Note: the PDK is modified. The flow below ran on ASAP7 with modified .lib files, in which the cells' delays, pin capacitances and power were randomly rescaled. The results are therefore not those of the original ASAP7. The other PDK files (.lef, .gds, wire RC) are unchanged.

`config.mk`:
```
export PLATFORM = asap7
export DESIGN_NAME = rls_sample_feeder
export DESIGN_NICKNAME = d
export VERILOG_FILES = /design/src/rtl/rls_pkg.sv /design/src/rtl/rls_sync_fifo.sv /design/src/rtl/rls_sample_feeder.sv
export SDC_FILE = /design/constraint.sdc
export NUM_CORES = 1
export LEC_CHECK = 0
export ABC_AREA = 1
export BUFFER_PORTS_ARGS = -buffer_cell BUFx2_ASAP7_75t_R
export CAP_MARGIN = 25
export CORE_ASPECT_RATIO = 0.75
export CORE_MARGIN = 1.5
export CORE_UTILIZATION = 45
export CORNER = WC
export DETAILED_ROUTE_END_ITERATION = 10
export PLACE_DENSITY = 0.63
export SYNTH_ARGS = -nofsm -noshare
export SYNTH_HDL_FRONTEND = slang
export SYNTH_SLANG_ARGS = --single-unit
export WC_NLDM_LIB_FILES = /design/modified/asap7sc7p5t_AO_RVT_SS_nldm_211120.lib /design/modified/asap7sc7p5t_INVBUF_RVT_SS_nldm_220122.lib /design/modified/asap7sc7p5t_OA_RVT_SS_nldm_211120.lib /design/modified/asap7sc7p5t_SIMPLE_RVT_SS_nldm_211120.lib /design/modified/asap7sc7p5t_SEQ_RVT_SS_nldm_220123.lib
```
`constraint.sdc`:
```
# times in ps, capacitances in fF
create_clock -name clk -period 701 [get_ports clk]
set_input_delay 35.05 -clock clk [delete_from_list [all_inputs] [get_ports clk]]
set_output_delay 35.05 -clock clk [all_outputs]
set_load 1 [all_outputs]
```
`src/rtl/rls_pkg.sv`:
```
// rls_pkg: shared RLS defaults and the sample feeder state encoding.
package rls_pkg;

    localparam int NBITS     = 32;
    localparam int FRAC_BITS = 15;

    typedef enum logic [1:0] {
        IDLE  = 2'd0,
        ISSUE = 2'd1,
        WAIT  = 2'd2
    } feeder_state_e;

endpackage

```
`src/rtl/rls_sync_fifo.sv`:
```
// rls_sync_fifo: single-clock FIFO, power-of-two depth, combinational head read.
module rls_sync_fifo
    import rls_pkg::*;
#(
    parameter int WIDTH = NBITS,
    parameter int DEPTH = 4
) (
    input  logic                       clk,
    input  logic                       reset,
    input  logic                       push,
    input  logic                       pop,
    input  logic [WIDTH-1:0]           wdata,
    output logic [WIDTH-1:0]           rdata,
    output logic                       full,
    output logic                       empty,
    output logic [$clog2(DEPTH+1)-1:0] count
);

    localparam int AW = $clog2(DEPTH);
    localparam int CW = $clog2(DEPTH+1);

    logic [WIDTH-1:0] mem_q [DEPTH];
    logic [AW-1:0]    wr_q, rd_q;
    logic [CW-1:0]    cnt_q;
    logic             do_push, do_pop;

    // Push is refused when full even if a pop happens in the same cycle.
    assign do_push = push && !full;
    assign do_pop  = pop && !empty;

    always_ff @(posedge clk or negedge reset) begin
        if (!reset) begin
            wr_q  <= '0;
            rd_q  <= '0;
            cnt_q <= '0;
        end else begin
            if (do_push) wr_q <= wr_q + AW'(1);
            if (do_pop)  rd_q <= rd_q + AW'(1);
            cnt_q <= cnt_q + CW'(do_push) - CW'(do_pop);
        end
    end

    always_ff @(posedge clk) begin
        if (do_push) mem_q[wr_q] <= wdata;
    end

    assign rdata = mem_q[rd_q];
    assign full  = cnt_q == CW'(DEPTH);
    assign empty = cnt_q == '0;
    assign count = cnt_q;

endmodule

```
`src/rtl/rls_sample_feeder.sv`:
```
// rls_sample_feeder: buffers samples and issues one RLS iteration per sample, GAP cycles apart.
// Optional RLS_FEEDER_STATS_EN adds the iters output counting newIt pulses.
module rls_sample_feeder
    import rls_pkg::*;
#(
    parameter int nBits = NBITS,
    parameter int DEPTH = 4,
    parameter int GAP   = 60
) (
    input  logic                       clk,
    input  logic                       reset,
    input  logic [nBits-1:0]           s_data,
    input  logic                       s_valid,
    output logic                       s_ready,
    output logic [nBits-1:0]           y,
    output logic                       newIt,
    input  logic                       enable,
    output logic [$clog2(DEPTH+1)-1:0] count,
    output logic                       busy
`ifdef RLS_FEEDER_STATS_EN
    ,
    output logic [15:0]                iters
`endif
);

    localparam int WW = $clog2(GAP+1);
    // ISSUE + WAIT cycles + one IDLE cycle add up to GAP start-to-start.
    localparam logic [WW-1:0] WAIT_LOAD = WW'(GAP-3);

    feeder_state_e    state_q, state_d;
    logic [nBits-1:0] y_q, y_d, head;
    logic [WW-1:0]    wait_q, wait_d;
    logic             full, empty, load;

    rls_sync_fifo #(
        .WIDTH (nBits),
        .DEPTH (DEPTH)
    ) u_fifo (
        .clk   (clk),
        .reset (reset),
        .push  (s_valid),
        .pop   (load),
        .wdata (s_data),
        .rdata (head),
        .full  (full),
        .empty (empty),
        .count (count)
    );

    assign load = state_q == IDLE && !empty && enable;

    always_comb begin
        state_d = load ? ISSUE :
                  state_q == ISSUE ? WAIT :
                  (state_q == WAIT && wait_q == '0) ? IDLE : state_q;
        wait_d  = state_q == ISSUE ? WAIT_LOAD :
                  (state_q == WAIT && wait_q != '0) ? wait_q - WW'(1) : wait_q;
        y_d     = load ? head : y_q;
    end

    always_ff @(posedge clk or negedge reset) begin
        if (!reset) begin
            state_q <= IDLE;
            wait_q  <= '0;
            y_q     <= '0;
        end else begin
            state_q <= state_d;
            wait_q  <= wait_d;
            y_q     <= y_d;
        end
    end

    assign s_ready = !full;
    assign y       = y_q;
    assign newIt   = state_q == ISSUE;
    assign busy    = state_q != IDLE;

`ifdef RLS_FEEDER_STATS_EN
    logic [15:0] iters_q;
    always_ff @(posedge clk or negedge reset) begin
        if (!reset) iters_q <= '0;
        else        iters_q <= iters_q + 16'(state_q == ISSUE);
    end
    assign iters = iters_q;
`else
    // Without statistics there is no iteration counter.
`endif

endmodule

```
`asap7_excerpts/config.mk`:
```
# Excerpt of asap7/config.mk
# The design's config.mk overrides what is set with ?=.
export DONT_USE_CELLS          = *x1p*_ASAP7* *xp*_ASAP7*
export DONT_USE_CELLS          += SDF* ICG*
export IO_PLACER_H             ?= M4
export IO_PLACER_V             ?= M5
export PLACE_DENSITY ?= 0.60
export MIN_ROUTING_LAYER       ?= M2
export MIN_CLK_ROUTING_LAYER   ?= M4
export MAX_ROUTING_LAYER       ?= M7
```
`asap7_excerpts/tech.lef`:
```
# Excerpt of asap7/lef/asap7_tech_1x_201209.lef
LAYER M2
  TYPE ROUTING ;
  DIRECTION HORIZONTAL ;
  WIDTH 0.018 ;
  PITCH 0.045 0.036 ;
END M2
LAYER M3
  TYPE ROUTING ;
  DIRECTION VERTICAL ;
  PITCH 0.036 ;
  WIDTH 0.018 ;
END M3
LAYER M4
  TYPE ROUTING ;
  DIRECTION HORIZONTAL ;
  PITCH 0.048 ;
  WIDTH 0.024 ;
END M4
LAYER M5
  TYPE ROUTING ;
  DIRECTION VERTICAL ;
  PITCH 0.048 ;
  WIDTH 0.024 ;
END M5
LAYER M6
  TYPE ROUTING ;
  DIRECTION HORIZONTAL ;
  PITCH 0.064 ;
  WIDTH 0.032 ;
END M6
LAYER M7
  TYPE ROUTING ;
  DIRECTION VERTICAL ;
  PITCH 0.064 ;
  WIDTH 0.032 ;
  TYPE ROUTING ;
  DIRECTION VERTICAL ;
END M7
# Excerpt of asap7/lef/asap7sc7p5t_28_R_1x_220121a.lef
SITE asap7sc7p5t
  CLASS CORE ;
  SIZE 0.054 BY 0.270 ;
END asap7sc7p5t
```
`asap7_excerpts/setRC.tcl`:
```
# Excerpt of asap7/setRC.tcl
# kohm/um and fF/um, for estimates until the routed wires are extracted.
set_layer_rc -layer M2 -resistance 4.62311E-02 -capacitance 1.84542E-01
set_layer_rc -layer M3 -resistance 3.63251E-02 -capacitance 1.53955E-01
set_layer_rc -layer M4 -resistance 2.03083E-02 -capacitance 1.89434E-01
set_layer_rc -layer M5 -resistance 1.93005E-02 -capacitance 1.71593E-01
set_layer_rc -layer M6 -resistance 1.18619E-02 -capacitance 1.76146E-01
set_layer_rc -layer M7 -resistance 1.25311E-02 -capacitance 1.47030E-01
set_wire_rc -signal -resistance 3.23151E-02 -capacitance 1.73323E-01
set_wire_rc -clock -resistance 5.13971E-02 -capacitance 1.44549E-01
```
`asap7_excerpts/modified/cells.lib`:
```
/* modified .lib: these are not the original PDK's values */
/* Excerpt of the modified library that the flow read. It holds, for a selection of cell families,
   the type with the most total area after synthesis of run 1. It also covers part of the worst
   setup path after synthesis of run 1. Delay tables are given for some arcs of that path, cut to
   the rows and columns near its slews and loads. Of an arc's conditions, only those that set its
   delay on the path are kept. The other tables are samples, cut to their first index points. Units
   and nominal conditions, the same in each file, are given once. Everything else is left out. */
/* /design/modified/asap7sc7p5t_AO_RVT_SS_nldm_211120.lib (modified) */
library (asap7sc7p5t_AO_RVT_SS_nldm_211120) {
  delay_model : table_lookup;
  capacitive_load_unit (1,ff);
  leakage_power_unit : "1pW";
  time_unit : "1ps";
  voltage_unit : "1V";
  nom_voltage : 0.63;
  lu_table_template (delay_template_7x7_x1) {
    variable_1 : input_net_transition;
    variable_2 : total_output_net_capacitance;
  }
  cell (AO21x1_ASAP7_75t_R) {
    area : 0.08748;
    leakage_power () {
      value : 670.139;
    }
    pin (Y) {
      direction : output;
      function : "(A1 * A2) + (B)";
      max_capacitance : 46.08;
      timing () {
        related_pin : "A1";
        timing_sense : positive_unate;
        timing_type : combinational;
        cell_rise (delay_template_7x7_x1) {
          index_1 ("5, 10");
          index_2 ("0.72, 1.44");
          values ( \
            "30.9083, 37.4854", \
            "32.49, 39.071" \
          );
        }
      }
    }
    pin (A1) {
      direction : input;
      capacitance : 0.617407;
    }
    pin (A2) {
      direction : input;
      capacitance : 0.633902;
    }
    pin (B) {
      direction : input;
      capacitance : 0.634969;
    }
  }
}
/* /design/modified/asap7sc7p5t_INVBUF_RVT_SS_nldm_220122.lib (modified) */
library (asap7sc7p5t_INVBUF_RVT_SS_nldm_211120) {
  lu_table_template (delay_template_7x7_x1) {
    variable_1 : input_net_transition;
    variable_2 : total_output_net_capacitance;
  }
  cell (BUFx12f_ASAP7_75t_R) {
    area : 0.26244;
    leakage_power () {
      value : 5997.16;
    }
    pin (Y) {
      direction : output;
      function : "A";
      max_capacitance : 368.64;
    }
    pin (A) {
      direction : input;
      capacitance : 2.13227;
    }
  }
  cell (BUFx3_ASAP7_75t_R) {
    area : 0.08748;
    pin (Y) {
      direction : output;
      function : "A";
      max_capacitance : 92.16;
      timing () {
        related_pin : "A";
        timing_sense : positive_unate;
        timing_type : combinational;
        cell_fall (delay_template_7x7_x1) {
          index_1 ("10, 20, 40");
          index_2 ("5.76, 11.52, 23.04");
          values ( \
            "45.0327, 57.723, 81.7768", \
            "49.6956, 62.3965, 86.4691", \
            "58.5199, 71.2156, 95.1168" \
          );
        }
      }
    }
    pin (A) {
      direction : input;
      capacitance : 0.575953;
    }
  }
  cell (INVx1_ASAP7_75t_R) {
    area : 0.04374;
    leakage_power () {
      value : 346.507;
    }
    pin (Y) {
      direction : output;
      function : "!A";
      max_capacitance : 46.08;
      timing () {
        related_pin : "A";
        timing_sense : negative_unate;
        timing_type : combinational;
        cell_rise (delay_template_7x7_x1) {
          index_1 ("5, 10");
          index_2 ("0.72, 1.44, 2.88");
          values ( \
            "10.6316, 15.6469, 25.5502", \
            "12.5249, 17.5749, 27.4895" \
          );
        }
      }
    }
    pin (A) {
      direction : input;
      capacitance : 0.590341;
    }
  }
}
/* /design/modified/asap7sc7p5t_OA_RVT_SS_nldm_211120.lib (modified) */
library (asap7sc7p5t_OA_RVT_SS_nldm_211120) {
  lu_table_template (delay_template_7x7_x1) {
    variable_1 : input_net_transition;
    variable_2 : total_output_net_capacitance;
  }
  cell (OA21x2_ASAP7_75t_R) {
    area : 0.10206;
    leakage_power () {
      value : 973.315;
    }
    pin (Y) {
      direction : output;
      function : "(A1 * B) + (A2 * B)";
      max_capacitance : 92.16;
      timing () {
        related_pin : "A1";
        timing_sense : positive_unate;
        timing_type : combinational;
        cell_rise (delay_template_7x7_x1) {
          index_1 ("5, 10, 20");
          index_2 ("1.44, 2.88, 5.76");
          values ( \
            "37.7466, 44.9994, 57.6583", \
            "39.6605, 46.9233, 59.5862", \
            "43.9759, 51.204, 63.8766" \
          );
        }
      }
    }
    pin (A1) {
      direction : input;
      capacitance : 0.636126;
    }
    pin (A2) {
      direction : input;
      capacitance : 0.673226;
    }
    pin (B) {
      direction : input;
      capacitance : 0.659194;
    }
  }
}
/* /design/modified/asap7sc7p5t_SIMPLE_RVT_SS_nldm_211120.lib (modified) */
library (asap7sc7p5t_SIMPLE_RVT_SS_nldm_211120) {
  lu_table_template (delay_template_7x7_x1) {
    variable_1 : input_net_transition;
    variable_2 : total_output_net_capacitance;
  }
  power_lut_template (power_template_7x7_x1) {
    variable_1 : input_transition_time;
    variable_2 : total_output_net_capacitance;
  }
  cell (AND2x2_ASAP7_75t_R) {
    area : 0.08748;
    leakage_power () {
      value : 1174.4;
    }
    pin (Y) {
      direction : output;
      function : "(A * B)";
      max_capacitance : 92.16;
      internal_power () {
        related_pin : "B";
        rise_power (power_template_7x7_x1) {
          index_1 ("5, 10, 20");
          index_2 ("1.44, 2.88");
          values ( \
            "0.0985821, 0.102878", \
            "0.0973765, 0.101387", \
            "0.0948553, 0.09857" \
          );
        }
      }
    }
    pin (A) {
      direction : input;
      capacitance : 0.581745;
    }
    pin (B) {
      direction : input;
      capacitance : 0.637504;
    }
  }
  cell (AND3x1_ASAP7_75t_R) {
    area : 0.08748;
    pin (Y) {
      direction : output;
      function : "(A * B * C)";
      max_capacitance : 46.08;
      timing () {
        related_pin : "C";
        timing_sense : positive_unate;
        timing_type : combinational;
        cell_rise (delay_template_7x7_x1) {
          index_1 ("80, 160, 320");
          index_2 ("2.88, 5.76");
          values ( \
            "84.341, 109.661", \
            "97.2971, 122.823", \
            "116.432, 142.328" \
          );
        }
      }
    }
    pin (A) {
      direction : input;
      capacitance : 0.713268;
    }
    pin (B) {
      direction : input;
      capacitance : 0.664473;
    }
    pin (C) {
      direction : input;
      capacitance : 0.663446;
    }
  }
  cell (FAx1_ASAP7_75t_R) {
    area : 0.20412;
    leakage_power () {
      value : 1178.37;
    }
    pin (CON) {
      direction : output;
      function : "(!A * !B) + (!A * !CI) + (!B * !CI)";
      max_capacitance : 46.08;
      timing () {
        related_pin : "CI";
        timing_sense : negative_unate;
        timing_type : combinational;
        when : "(!A * B)";
        cell_rise (delay_template_7x7_x1) {
          index_1 ("10, 20, 40");
          index_2 ("0.72, 1.44");
          values ( \
            "36.0513, 47.7568", \
            "39.3759, 51.09", \
            "46.9356, 58.4748" \
          );
        }
      }
    }
    pin (SN) {
      direction : output;
      function : "(A * B * !CI) + (A * !B * CI) + (!A * B * CI) + (!A * !B * !CI)";
      max_capacitance : 46.08;
    }
    pin (A) {
      direction : input;
      capacitance : 1.64779;
    }
    pin (B) {
      direction : input;
      capacitance : 1.80297;
    }
    pin (CI) {
      direction : input;
      capacitance : 1.36818;
    }
  }
  cell (NAND2x1_ASAP7_75t_R) {
    area : 0.08748;
    leakage_power () {
      value : 428.358;
    }
    pin (Y) {
      direction : output;
      function : "(!A) + (!B)";
      max_capacitance : 46.08;
      timing () {
        related_pin : "A";
        timing_sense : negative_unate;
        timing_type : combinational;
        cell_rise (delay_template_7x7_x1) {
          index_1 ("5, 10");
          index_2 ("0.72, 1.44, 2.88");
          values ( \
            "19.776, 26.0467, 38.3239", \
            "21.9483, 28.2728, 40.601" \
          );
        }
      }
    }
    pin (A) {
      direction : input;
      capacitance : 1.11913;
    }
    pin (B) {
      direction : input;
      capacitance : 1.11858;
    }
  }
  cell (NOR2x1_ASAP7_75t_R) {
    area : 0.08748;
    leakage_power () {
      value : 1014.4;
    }
    pin (Y) {
      direction : output;
      function : "(!A * !B)";
      max_capacitance : 46.08;
      internal_power () {
        related_pin : "B";
        rise_power (power_template_7x7_x1) {
          index_1 ("5, 10, 20");
          index_2 ("0.72, 1.44");
          values ( \
            "0.121763, 0.123535", \
            "0.118498, 0.120624", \
            "0.115865, 0.117594" \
          );
        }
      }
    }
    pin (A) {
      direction : input;
      capacitance : 0.930803;
    }
    pin (B) {
      direction : input;
      capacitance : 0.946097;
    }
  }
  cell (NOR2x2_ASAP7_75t_R) {
    area : 0.1458;
    pin (Y) {
      direction : output;
      function : "(!A * !B)";
      max_capacitance : 92.16;
      timing () {
        related_pin : "B";
        timing_sense : negative_unate;
        timing_type : combinational;
        cell_fall (delay_template_7x7_x1) {
          index_1 ("20, 40, 80");
          index_2 ("2.88, 5.76");
          values ( \
            "18.2588, 24.9627", \
            "24.4311, 32.0532", \
            "33.241, 43.7693" \
          );
        }
      }
    }
    pin (A) {
      direction : input;
      capacitance : 1.79203;
    }
    pin (B) {
      direction : input;
      capacitance : 1.90795;
    }
  }
  cell (OR3x1_ASAP7_75t_R) {
    area : 0.08748;
    leakage_power () {
      value : 492.713;
    }
    pin (Y) {
      direction : output;
      function : "(A) + (B) + (C)";
      max_capacitance : 46.08;
      timing () {
        related_pin : "A";
        timing_sense : positive_unate;
        timing_type : combinational;
        cell_rise (delay_template_7x7_x1) {
          index_1 ("5, 10");
          index_2 ("0.72, 1.44");
          values ( \
            "15.7857, 19.7847", \
            "17.2167, 21.2355" \
          );
        }
      }
    }
    pin (A) {
      direction : input;
      capacitance : 0.669998;
    }
    pin (B) {
      direction : input;
      capacitance : 0.623302;
    }
    pin (C) {
      direction : input;
      capacitance : 0.623937;
    }
  }
  cell (TIEHIx1_ASAP7_75t_R) {
    area : 0.04374;
    leakage_power () {
      value : 0.575545;
    }
    pin (H) {
      direction : output;
      function : "1";
    }
  }
  cell (XOR2x2_ASAP7_75t_R) {
    area : 0.16038;
    leakage_power () {
      value : 1810.34;
    }
    pin (Y) {
      direction : output;
      function : "(A * !B) + (!A * B)";
      max_capacitance : 92.16;
      timing () {
        related_pin : "A";
        timing_sense : negative_unate;
        timing_type : combinational;
        when : "B";
        cell_fall (delay_template_7x7_x1) {
          index_1 ("20, 40, 80");
          index_2 ("1.44, 2.88");
          values ( \
            "41.6976, 46.031", \
            "46.926, 51.2714", \
            "54.0068, 58.3491" \
          );
        }
      }
    }
    pin (A) {
      direction : input;
      capacitance : 0.787947;
    }
    pin (B) {
      direction : input;
      capacitance : 0.838075;
    }
  }
}
/* /design/modified/asap7sc7p5t_SEQ_RVT_SS_nldm_220123.lib (modified) */
library (asap7sc7p5t_SEQ_RVT_SS_nldm_220123) {
  lu_table_template (delay_template_7x7) {
    variable_1 : input_net_transition;
    variable_2 : total_output_net_capacitance;
  }
  power_lut_template (passive_power_template_7x1) {
    variable_1 : input_transition_time;
  }
  cell (DFFASRHQNx1_ASAP7_75t_R) {
    area : 0.37908;
    pin (QN) {
      direction : output;
      function : "IQN";
      max_capacitance : 46.08;
      timing () {
        related_pin : "CLK";
        timing_sense : non_unate;
        timing_type : rising_edge;
        cell_rise (delay_template_7x7) {
          index_1 ("5, 10");
          index_2 ("2.88, 5.76");
          values ( \
            "103.816, 127.693", \
            "105.799, 129.674" \
          );
        }
      }
    }
    pin (CLK) {
      direction : input;
      capacitance : 0.568516;
    }
    pin (D) {
      direction : input;
      capacitance : 0.691432;
    }
    pin (RESETN) {
      direction : input;
      capacitance : 0.922273;
    }
    pin (SETN) {
      direction : input;
      capacitance : 1.3446;
    }
    ff (IQN,IQNN) {
      clear : "!SETN";
      clocked_on : "CLK";
      next_state : "!D";
      preset : "!RESETN";
    }
  }
  cell (DFFHQNx1_ASAP7_75t_R) {
    area : 0.2916;
    leakage_power () {
      value : 1227.81;
    }
    pin (QN) {
      direction : output;
      function : "IQN";
      max_capacitance : 46.08;
    }
    pin (CLK) {
      direction : input;
      capacitance : 0.585096;
      internal_power () {
        when : "(!D * !QN)";
        fall_power (passive_power_template_7x1) {
          index_1 ("5, 10, 20");
          values ( \
            "0.266268, 0.265027, 0.26261" \
          );
        }
      }
    }
    pin (D) {
      direction : input;
      capacitance : 0.687391;
    }
    ff (IQN,IQNN) {
      clocked_on : "CLK";
      next_state : "!D";
    }
  }
}
```
The following results are with the modified .lib, not the original.
Use of the excerpt's cells after synthesis of run 1
{"cell_type": "DFFHQNx1", "count": 128, "total_area_um2": 37.325}
{"cell_type": "NOR2x1", "count": 391, "total_area_um2": 34.205}
{"cell_type": "DFFASRHQNx1", "count": 47, "total_area_um2": 17.817}
{"cell_type": "AND2x2", "count": 77, "total_area_um2": 6.736}
{"cell_type": "AO21x1", "count": 64, "total_area_um2": 5.599}
{"cell_type": "INVx1", "count": 101, "total_area_um2": 4.418}
{"cell_type": "BUFx12f", "count": 10, "total_area_um2": 2.624}
{"cell_type": "OA21x2", "count": 25, "total_area_um2": 2.552}
{"cell_type": "OR3x1", "count": 16, "total_area_um2": 1.400}
{"cell_type": "NOR2x2", "count": 9, "total_area_um2": 1.312}
{"cell_type": "XOR2x2", "count": 8, "total_area_um2": 1.283}
{"cell_type": "AND3x1", "count": 13, "total_area_um2": 1.137}
{"cell_type": "BUFx3", "count": 10, "total_area_um2": 0.875}
{"cell_type": "NAND2x1", "count": 9, "total_area_um2": 0.787}
{"cell_type": "FAx1", "count": 1, "total_area_um2": 0.204}
{"cell_type": "TIEHIx1", "count": 1, "total_area_um2": 0.044}
{"cell_type": "types not in the excerpt (18)", "count": 100, "total_area_um2": 11.679}
{"cell_type": "all cells", "count": 1010, "total_area_um2": 129.995}

Cell delays on the worst setup path before layout of run 1
No wires, ideal clock.
{"block": "synth_launch", "path_kind": "reg-to-reg", "launch_clock_arrival_ps": 0.0}
{"cell_type": "DFFASRHQNx1", "pins": "CLK->QN", "edge_in_out": "rise->rise", "input_slew_ps": 0.0, "load_fF": 4.28, "arc_delay_ps": 113.4, "t_out_ps": 113.4}
{"cell_type": "AND3x1", "pins": "C->Y", "edge_in_out": "rise->rise", "input_slew_ps": 86.6, "load_fF": 3.25, "arc_delay_ps": 88.7, "t_out_ps": 202.1}
{"cell_type": "NOR2x2", "pins": "B->Y", "edge_in_out": "rise->fall", "input_slew_ps": 73.2, "load_fF": 3.06, "arc_delay_ps": 32.4, "t_out_ps": 234.5}
{"cell_type": "BUFx3", "pins": "A->Y", "edge_in_out": "fall->fall", "input_slew_ps": 32.2, "load_fF": 7.59, "arc_delay_ps": 59.1, "t_out_ps": 293.6}
{"cell_type": "XOR2x2", "pins": "A->Y", "edge_in_out": "fall->rise", "input_slew_ps": 41.2, "load_fF": 1.67, "arc_delay_ps": 57.5, "t_out_ps": 351.1}
{"cell_type": "NOR2x1", "pins": "B->Y", "edge_in_out": "rise->fall", "input_slew_ps": 21.8, "load_fF": 1.37, "arc_delay_ps": 18.3, "t_out_ps": 369.4}
{"cell_type": "FAx1", "pins": "CI->CON", "edge_in_out": "fall->rise", "input_slew_ps": 33.4, "load_fF": 0.73, "arc_delay_ps": 44.6, "t_out_ps": 413.9}
{"cell_type": "XOR2x2", "pins": "A->Y", "edge_in_out": "rise->fall", "input_slew_ps": 79.7, "load_fF": 0.79, "arc_delay_ps": 52.0, "t_out_ps": 465.9}
{"cell_type": "XOR2x2", "pins": "A->Y", "edge_in_out": "fall->rise", "input_slew_ps": 16.3, "load_fF": 0.69, "arc_delay_ps": 46.3, "t_out_ps": 512.2}
{"block": "synth_path_end", "arrival_ps": 512.2, "required_time_ps": 663.9, "setup_slack_ps": 151.7}

The following results are with the modified .lib, not the original.
==> metrics.cfg, run 1 <==
[worst_setup_path]
path_cells = INVx2 -> OR3x2 -> NAND2x2 -> OR3x2 -> BUFx6f -> NOR2x1 -> BUFx2 -> NOR2x1
required_ps = 838
crit_start = u_fifo.count[1]$_DFF_PN0_
cp.arrival_ps = 728
reg2reg_from = u_fifo.count[1]$_DFF_PN0_
cp-start-kind = flip-flop
critPathMaxStageDelay_ps = 131
cp_slowest_cell = DFFASRHQNx1
crit_path_end_kind = flip-flop
critPathMaxFanout = 26
critical_path_class = flip-flop to flip-flop

[floorplan]
die_h_um = 17.72
die_w_um = 22.63
dieArea_um2 = 400.9
num_io_pins = 74
initial_core_util_pct = 45.49
core_um2 = 285.8
fp-row-count = 54

[final_layout]
drive_above_1_share_pct = 31.64
final_cell_mix = 391 x NOR2x1, 208 x BUFx2, 128 x DFFHQNx1
final_core_util_pct = 52.45
fin_nets = 1282
final_area_um2 = 149.9
synthToLayoutAreaGrowth_pct = 15.31
fin_cells = 1366
final_common_cell = NOR2x1
antenna_cells = 0

[power]
powerDensity_nw_per_um2 = 6792
ir_drop_v = 0.002398
p_leak_nw = 854.3

[worst_hold_path]
hp-class = primary input to async pin

[routing]
drt-wirelength-per-cell_um = 1.690
firstDrtPassIters = 3
ant_nets = 0
drc = 0
first_iter_violations = 93
viasPerCell = 6.039
wirelength_um = 2309
num_vias = 8249

[cts]
cts_hold_buf = 136
h-tree-depth = 4
cts_buffer_depth = 2
clock_latency_ps = 167
cts_root_buffer = BUFx4
numCtsBuffers = 17
cts_tree = built
cts_setup_buffers = 0
cts_sinks = 175
path_clk_slew_ps = 37

[logic_synthesis]
yosysWarnings = 1
yosys.area.top_type_share_pct = 28.71
synthTopCellsByArea = DFFHQNx1 29%, NOR2x1 26%, DFFASRHQNx1 14%
syn_inst = 1010
synth_cell_type_count = 34
ys_ff_latch = 175
synth_seq_area_share_pct = 42.42
syn_area_per_cell_um2 = 0.1287
synth_area_um2 = 130.0
synth_largest_area_cell = DFFHQNx1

[sta]
finalHoldViolCount = 0
relSlewSlack_pct = 19.31
fin_crit_sh_pct = 84.27
rsz0062_at_grt = no
max_freq_mhz = 1693
skew_ps = 12.42
whs_ps = 11.85
worst_pin_slew_ps = 258.2
tns_ps = 0
slew_viol_final = 0
period_needed_ps = 590.7
setup_viol = 0

[placement]
hpwl_um = 1452
place.gp.congestion = 0.5335
dp.cells = 1198
portBuffers = 73
placed_area_um2 = 135.5

[global_route]
grt_pass1_wl_um = 3775
grt_pass1_vias = 7789
grt.overflow.total = 0
grt_max_degree = 67
track_usage_pct = 7.232

[job]
cap_violations = 0

[run_status]
status = finished, final reports clean

-- path summary, 6_finish.rpt --
| check | slack, ps | cells past startpoint | to |
|---|---|---|---|
| setup / recovery | 110 | 8 | u_fifo.mem_q[0][29]$_DFFE_PP_ |
| hold / removal | 12 | 5 | wait_q[0]$_DFFE_PN0P_ |
| setup reg to reg | 110 | 8 | u_fifo.mem_q[0][29]$_DFFE_PP_ |
| hold reg to reg | 102 | 3 | u_fifo.mem_q[0][17]$_DFFE_PP_ |
| max in group asynchronous | 616 | 5 | y[20]$_DFFE_PN0P_ |
| min in group clk | 12 | 6 | u_fifo.count[0]$_DFF_PN0_ |
-- routing by layer --
metal / GRT usage, % / vias to the layer above / routed length (µm)
M5: 1.695 / 0 / 53
M7: 0 / - / 0
M2: 17.94 / 4434 / 1073
M6: 0 / 0 / 0
M3: 13.68 / 276 / 1050
M4: 2.123 / 59 / 132
M1: - / 3480 / -
-- critical path, delay by kind of cell (launching register included) --
family / cells / cell delay, ps
buffers and inverters: 3 / 168
flip-flops: 1 / 131
AND/OR/NAND/NOR: 5 / 253
-- synthesized netlist by cell type, drive strengths merged --
library cell  count
AOI21            18
NAND2            10
OR2               4
FA                1
OR4               1
OAI21             2
BUF              55
AO31              1
AO21             64
OAI22            14
AND3             13
TIEHI             1
XOR2              8
AOI211            1
DFFASRHQN        47
NOR3              6
OA21             25
AND2             85
INV             107
OR3              19
DFFHQN          128
NOR2            400
-- cell type report --
| type | count | area (µm²) |
|---|---|---|
| Clock buffer | 19 | 3.558 |
| Clock inverter | 13 | 0.8456 |
| Fill cell | 1586 | 135.9 |
| Inverter | 107 | 4.855 |
| Multi-Input combinational cell | 672 | 63.03 |
| Sequential cell | 175 | 55.14 |
| Tap cell | 108 | 3.149 |
| Tie cell | 47 | 2.056 |
| Timing Repair Buffer | 225 | 17.26 |
-- cell families (layout without fill, tap and decap cells) --
| family | after synthesis | in the layout | synth area share, % |
|---|---|---|---|
| xor+xnor | 8 | 8 | 0.9870 |
| other cells | 1 | 47 | 0.03365 |
| buf+inv | 162 | 364 | 9.062 |
| compound gates | 125 | 125 | 9.948 |
| flops | 175 | 175 | 42.42 |
| fa+ha+maj | 1 | 1 | 0.1570 |
| simple gates | 538 | 538 | 37.39 |
-- where the power goes --
group / leakage [nW] / switching (mW) / internal (mW)
Combinational: 602 / 0.351 / 0.200
Clock: 44.0 / 0.0982 / 0.0482
Sequential: 208 / 0.0619 / 0.258
-- state kept, by name (all words and copies together), names as in the netlist --
register / flops
y: 32
u_fifo.count: 3
state_q: 2
wait_q: 6
u_fifo.rd_q: 2
u_fifo.mem_q: 128
u_fifo.wr_q: 2
-- stage by stage --
stage                     power (mW)  setup slack [ps]
final                          1.018             110.3
after global routing           1.073             88.80
after detailed placement      0.8709             132.4
after CTS                      1.027             111.1
after floorplan               0.8065             151.7
after global placement        0.8673             137.1
Note: power is estimated with default switching activity, not from simulation.
==> run 2: changes to the inputs <==
- ABC_AREA: 1 -> 0
- PLACE_DENSITY: 0.63 -> 0.64
- clock period: 701 -> 560 ps (I/O delays scaled with it)
The following results are with the modified .lib, not the original.
==> metrics.cfg, run 2 <==
[logic_synthesis]
synth_ff_type = DFFHQNx1
ys_async_sr_fraction_pct = 26.86
synth_common_cells = 128 x DFFHQNx1, 120 x INVx1, 82 x AO21x1
ys_ff_latch = 175
synth_area_um2 = 116.4
yosys.area.top_type_share_pct = 32.07
synthTopCellsByArea = DFFHQNx1 32%, DFFASRHQNx1 15%, OA211x2 6.8%
yosysMostFrequentCell = DFFHQNx1
synth_cell_type_count = 36
syn_inst = 868
synth_largest_area_cell = DFFHQNx1
synth_seq_area_share_pct = 47.38
syn_area_per_cell_um2 = 0.1341
yosysWarnings = 1

[sta]
rsz0062_at_grt = no
relSlewSlack_pct = 22.74
tns_ps = 0
worst_pin_slew_ps = 247.2
fin_crit_sh_pct = 95.88
max_freq_mhz = 1862
skew_ps = 11.78
setup_viol = 0
finalHoldViolCount = 0
period_needed_ps = 536.9
slew_viol_final = 0
whs_ps = 19.92

[global_route]
grt_max_degree = 47
grt_pass1_wl_um = 3699
grt.overflow.total = 0
track_usage_pct = 7.862
grt_pass1_vias = 7422

[routing]
wirelength_um = 2319
firstDrtPassIters = 6
drt-wirelength-per-cell_um = 1.895
first_iter_violations = 205
num_vias = 8153
ant_nets = 0
viasPerCell = 6.661
drc = 0

[placement]
placed_area_um2 = 123.9
dp.cells = 1056
place.gp.congestion = 0.5419
portBuffers = 73
hpwl_um = 1507

[final_layout]
final_core_util_pct = 54.60
fin_cells = 1224
seq_area_um2 = 55.14
drive_above_1_share_pct = 39.93
final_common_cell = BUFx2
fin_nets = 1146
multi_input_area_um2 = 49.54
final_cell_mix = 208 x BUFx2, 128 x DFFHQNx1, 120 x INVx1
antenna_cells = 0
largest_reg_flops = 128
synthToLayoutAreaGrowth_pct = 19.64
num-fill-cells = 1400
final_area_um2 = 139.3
regMostFlops = u_fifo.mem_q

[cts]
cts_sinks = 175
clock_latency_ps = 168
cts_root_buffer = BUFx4
cts_tree = built
cts_buffer_depth = 2
numCtsBuffers = 17
cts_setup_buffers = 0
h-tree-depth = 4
path_clk_slew_ps = 38
ctsResizeCount = 0

[floorplan]
die_h_um = 16.93
dieArea_um2 = 365.1
initial_core_util_pct = 45.64
die_w_um = 21.57
fp-row-count = 51
core_um2 = 255.0
num_io_pins = 74

[power]
powerDensity_nw_per_um2 = 9123
p_leak_nw = 679.2
ir_drop_v = 0.002728

[job]
cap_violations = 0

[worst_setup_path]
crit_top_cell = XNOR2x2
path_cells = NAND2x2 -> OA21x2 -> AO21x1 -> AND2x2 -> FAx1 -> XNOR2x2 -> XNOR2x2
crit_path_end_kind = flip-flop
cp_num_buf_inv = 0
cp.arrival_ps = 668
cp-start-kind = flip-flop
critPathMaxStageDelay_ps = 124
path_delay_family = compound AO/OA/AOI/OAI gates
cp_slowest_cell = DFFASRHQNx1
critical_path_class = flip-flop to flip-flop
required_ps = 691
critPathMaxFanout = 8

[worst_hold_path]
hp-class = primary input to flip-flop

[run_status]
status = finished, final reports clean

## run 2: cell count changes after synthesis, sizes merged, moves of 6 or more
cell,before,now
INV,107,121
NAND2,10,73
AND2,85,8
AO21,64,132
XNOR2,0,6
OA21,25,35
OAI22,14,0
XOR2,8,1
OA211,0,68
AND3,13,48
NOR2,400,67
BUF,55,65
OR3,19,32
## run 2: cell type report
class	count	area share, %
sequential	175	39.60
multi-input combinational	506	35.58
timing repair buffer	241	13.48
inverter	121	3.832
clock buffer	18	2.502
tap	102	2.136
tie	47	1.476
clock inverter	14	1.403
## run 2: through the flow
step / setup WS (ps) / power, mW
after floorplan: -13.60 / 0.9643
after global placement: 47.36 / 1.047
after detailed placement: 36.95 / 1.052
after global routing: 10.30 / 1.333
final: 23.08 / 1.270
after CTS: 24.01 / 1.277
## run 2: metal layers
metal | vias to the layer above | track usage, % | wire length, µm
M1 | 3288 | - | -
M6 | 0 | 0 | 0
M5 | 0 | 1.891 | 55
M3 | 354 | 14.06 | 1013
M2 | 4455 | 20.31 | 1074
M7 | - | 0 | 0
M4 | 56 | 2.409 | 175
## run 2: worst paths after layout
path | start | end | slack, ps | cells past startpoint
max | u_fifo.count[1]$_DFF_PN0_ | u_fifo.count[2]$_DFF_PN0_ | 23 | 7
max in group asynchronous | reset | y[12]$_DFFE_PN0P_ | 445 | 5
min in group asynchronous | reset | wait_q[1]$_DFFE_PN0P_ | 39 | 5
min reg2reg | u_fifo.mem_q[1][0]$_DFFE_PP_ | u_fifo.mem_q[1][0]$_DFFE_PP_ | 115 | 2
min | s_data[28] | u_fifo.mem_q[3][28]$_DFFE_PP_ | 20 | 5
max reg2reg | u_fifo.count[1]$_DFF_PN0_ | u_fifo.count[2]$_DFF_PN0_ | 23 | 7
## run 2: logic make-up (layout without fill, tap and decap cells)
kind of cell	after synthesis	count (layout)	synth area share, %
other cells	1	47	0.03758
simple gates	231	231	17.65
fa+ha+maj	2	2	0.2881
buf+inv	186	394	10.02
xor+xnor	7	7	0.9645
compound gates	266	266	23.66
flops	175	175	47.38
## run 2: what timing repair did
item,in CTS,in global routing
setup endpoints to repair,0,0
hold buffers,136,0
hold endpoints to repair,178,0
## run 2: worst min-delay path, stage by stage
cell and delay [ps]:
BUFx2 29, BUFx2 34, BUFx2 35, BUFx2 42, AO21x1 44
## run 2: where the power goes
| group | switching, mW | internal (mW) | total (mW) |
|---|---|---|---|
| clock network | 0.136 | 0.0636 | 0.199 |
| logic | 0.377 | 0.272 | 0.649 |
| registers | 0.0958 | 0.326 | 0.422 |
| total | 0.609 | 0.661 | 1.27 |
==> run 3: changes to the inputs <==
- ABC_AREA: 0 -> 1
- CAP_MARGIN: 25 -> 20
- PLACE_DENSITY: 0.64 -> 0.63
The following results are with the modified .lib, not the original.
==> metrics.cfg, run 3 (synthesis results as in run 1) <==
[run_status]
status = finished, final reports clean

[final_layout]
fin_cells = 1377
final_core_util_pct = 52.85
final_cell_mix = 391 x NOR2x1, 211 x BUFx2, 128 x DFFHQNx1
regMostFlops = u_fifo.mem_q
largest_reg_flops = 128
fin_nets = 1293
synthToLayoutAreaGrowth_pct = 16.20
final_common_cell = NOR2x1
drive_above_1_share_pct = 32.07
antenna_cells = 0

[global_route]
grt.overflow.total = 0
grt_pass1_wl_um = 3838
track_usage_pct = 7.339
grt_max_degree = 74
grt_pass1_vias = 7961

[sta]
fin_crit_sh_pct = 94.36
setup_viol = 0
max_freq_mhz = 1892
slew_viol_final = 0
rsz0062_at_grt = no
relSlewSlack_pct = 23.66
finalHoldViolCount = 0
period_needed_ps = 528.4
tns_ps = 0
worst_pin_slew_ps = 244.3
skew_ps = 12.30

[cts]
cts_buffer_depth = 2
h-tree-depth = 4
cts_hold_buf = 137
clock_latency_ps = 166
path_clk_slew_ps = 38
numCtsBuffers = 17
cts_setup_buffers = 0
cts_root_buffer = BUFx4
cts_sinks = 175
cts_tree = built

[routing]
wirelength_um = 2350
ant_nets = 0
drt-wirelength-per-cell_um = 1.707
first_iter_violations = 132
drc = 0
num_vias = 8428
viasPerCell = 6.121
firstDrtPassIters = 4

[placement]
hpwl_um = 1527
portBuffers = 73
place.gp.congestion = 0.5397
dp.cells = 1206

[worst_setup_path]
crit_top_cell = NOR2x1
reg2reg_depth = 8
reg2reg_from = u_fifo.count[1]$_DFF_PN0_
crit_path_end_kind = flip-flop
required_ps = 699
cp-start-kind = flip-flop
cp_slowest_cell = DFFASRHQNx1
path_cells = INVx2 -> OR3x2 -> NAND2x2 -> OR3x1 -> BUFx6f -> NOR2x1 -> BUFx2 -> NOR2x1
critical_path_class = flip-flop to flip-flop
critPathMaxFanout = 24
reg2reg_slack_ps = 32
cp.arrival_ps = 667
worst_r2r_endpoint = u_fifo.mem_q[1][16]$_DFFE_PP_
critPathMaxStageDelay_ps = 131

[power]
ir_drop_v = 0.002838
p_leak_nw = 871.3
powerDensity_nw_per_um2 = 8476

[worst_hold_path]
hold_end = u_fifo.mem_q[2][12]$_DFFE_PP_
min_from = s_data[12]
hold_depth = 6
hp-class = primary input to flip-flop

[floorplan]
die_w_um = 22.63
num_io_pins = 74
initial_core_util_pct = 45.49
core_um2 = 285.8
die_h_um = 17.72
fp-row-count = 54
dieArea_um2 = 400.9

[job]
cap_violations = 0

-- run 3: worst max path at each step --
stage / start / end / slack (ps) / cells after the start
global placement: u_fifo.count[1]$_DFF_PN0_ / y[0]$_DFFE_PN0P_ / 60 / 6
CTS: u_fifo.count[1]$_DFF_PN0_ / u_fifo.mem_q[1][31]$_DFFE_PP_ / 34 / 8
finish: u_fifo.count[1]$_DFF_PN0_ / u_fifo.mem_q[1][16]$_DFFE_PP_ / 32 / 8
global route: u_fifo.count[1]$_DFF_PN0_ / u_fifo.mem_q[1][17]$_DFFE_PP_ / 13 / 8
detailed placement: u_fifo.count[1]$_DFF_PN0_ / y[0]$_DFFE_PN0P_ / 57 / 6
floorplan: u_fifo.count[1]$_DFF_PN0_ / u_fifo.count[2]$_DFF_PN0_ / 11 / 8
-- run 3: metal layers --
metal	routed length (µm)	global-route usage [%]	vias up
M7	0	0	-
M6	0	0	0
M5	49	1.626	0
M4	130	2.142	51
M3	1097	14.17	264
M2	1072	17.94	4611
M1	-	-	3502
-- run 3: power by group --
group	switching, mW	leakage, nW	internal (mW)
registers	0.0780	208	0.323
clock network	0.123	44.0	0.0603
logic	0.443	619	0.252
-- run 3: cell type report --
type,count,area (µm²)
Fill cell,1544,134.7
Multi-Input combinational cell,672,63.03
Sequential cell,175,55.14
Timing Repair Buffer,236,18.41
Inverter,107,4.855
Clock buffer,19,3.558
Tap cell,108,3.149
Tie cell,47,2.056
Clock inverter,13,0.8456
-- run 3: through the flow --
step | hold slack, ps | power [mW] | area, µm² | setup WS [ps]
4_1_cts | 0.7452 | 1.293 | 150.9 | 33.64
3_5_place_dp | 83.62 | 1.096 | 136.4 | 56.59
6_report | 10.97 | 1.280 | 151.0 | 31.56
3_3_place_gp | 82.49 | 1.090 | 136.4 | 60.18
2_1_floorplan | -2.225 | 1.009 | 132.0 | 10.71
5_1_grt | 2.859 | 1.350 | 151.0 | 12.66
-- run 3: critical path, delay by kind of cell (launching register included) --
family	cells	cell delay (ps)
simple gates	5	209
flops	1	131
buf+inv	3	152
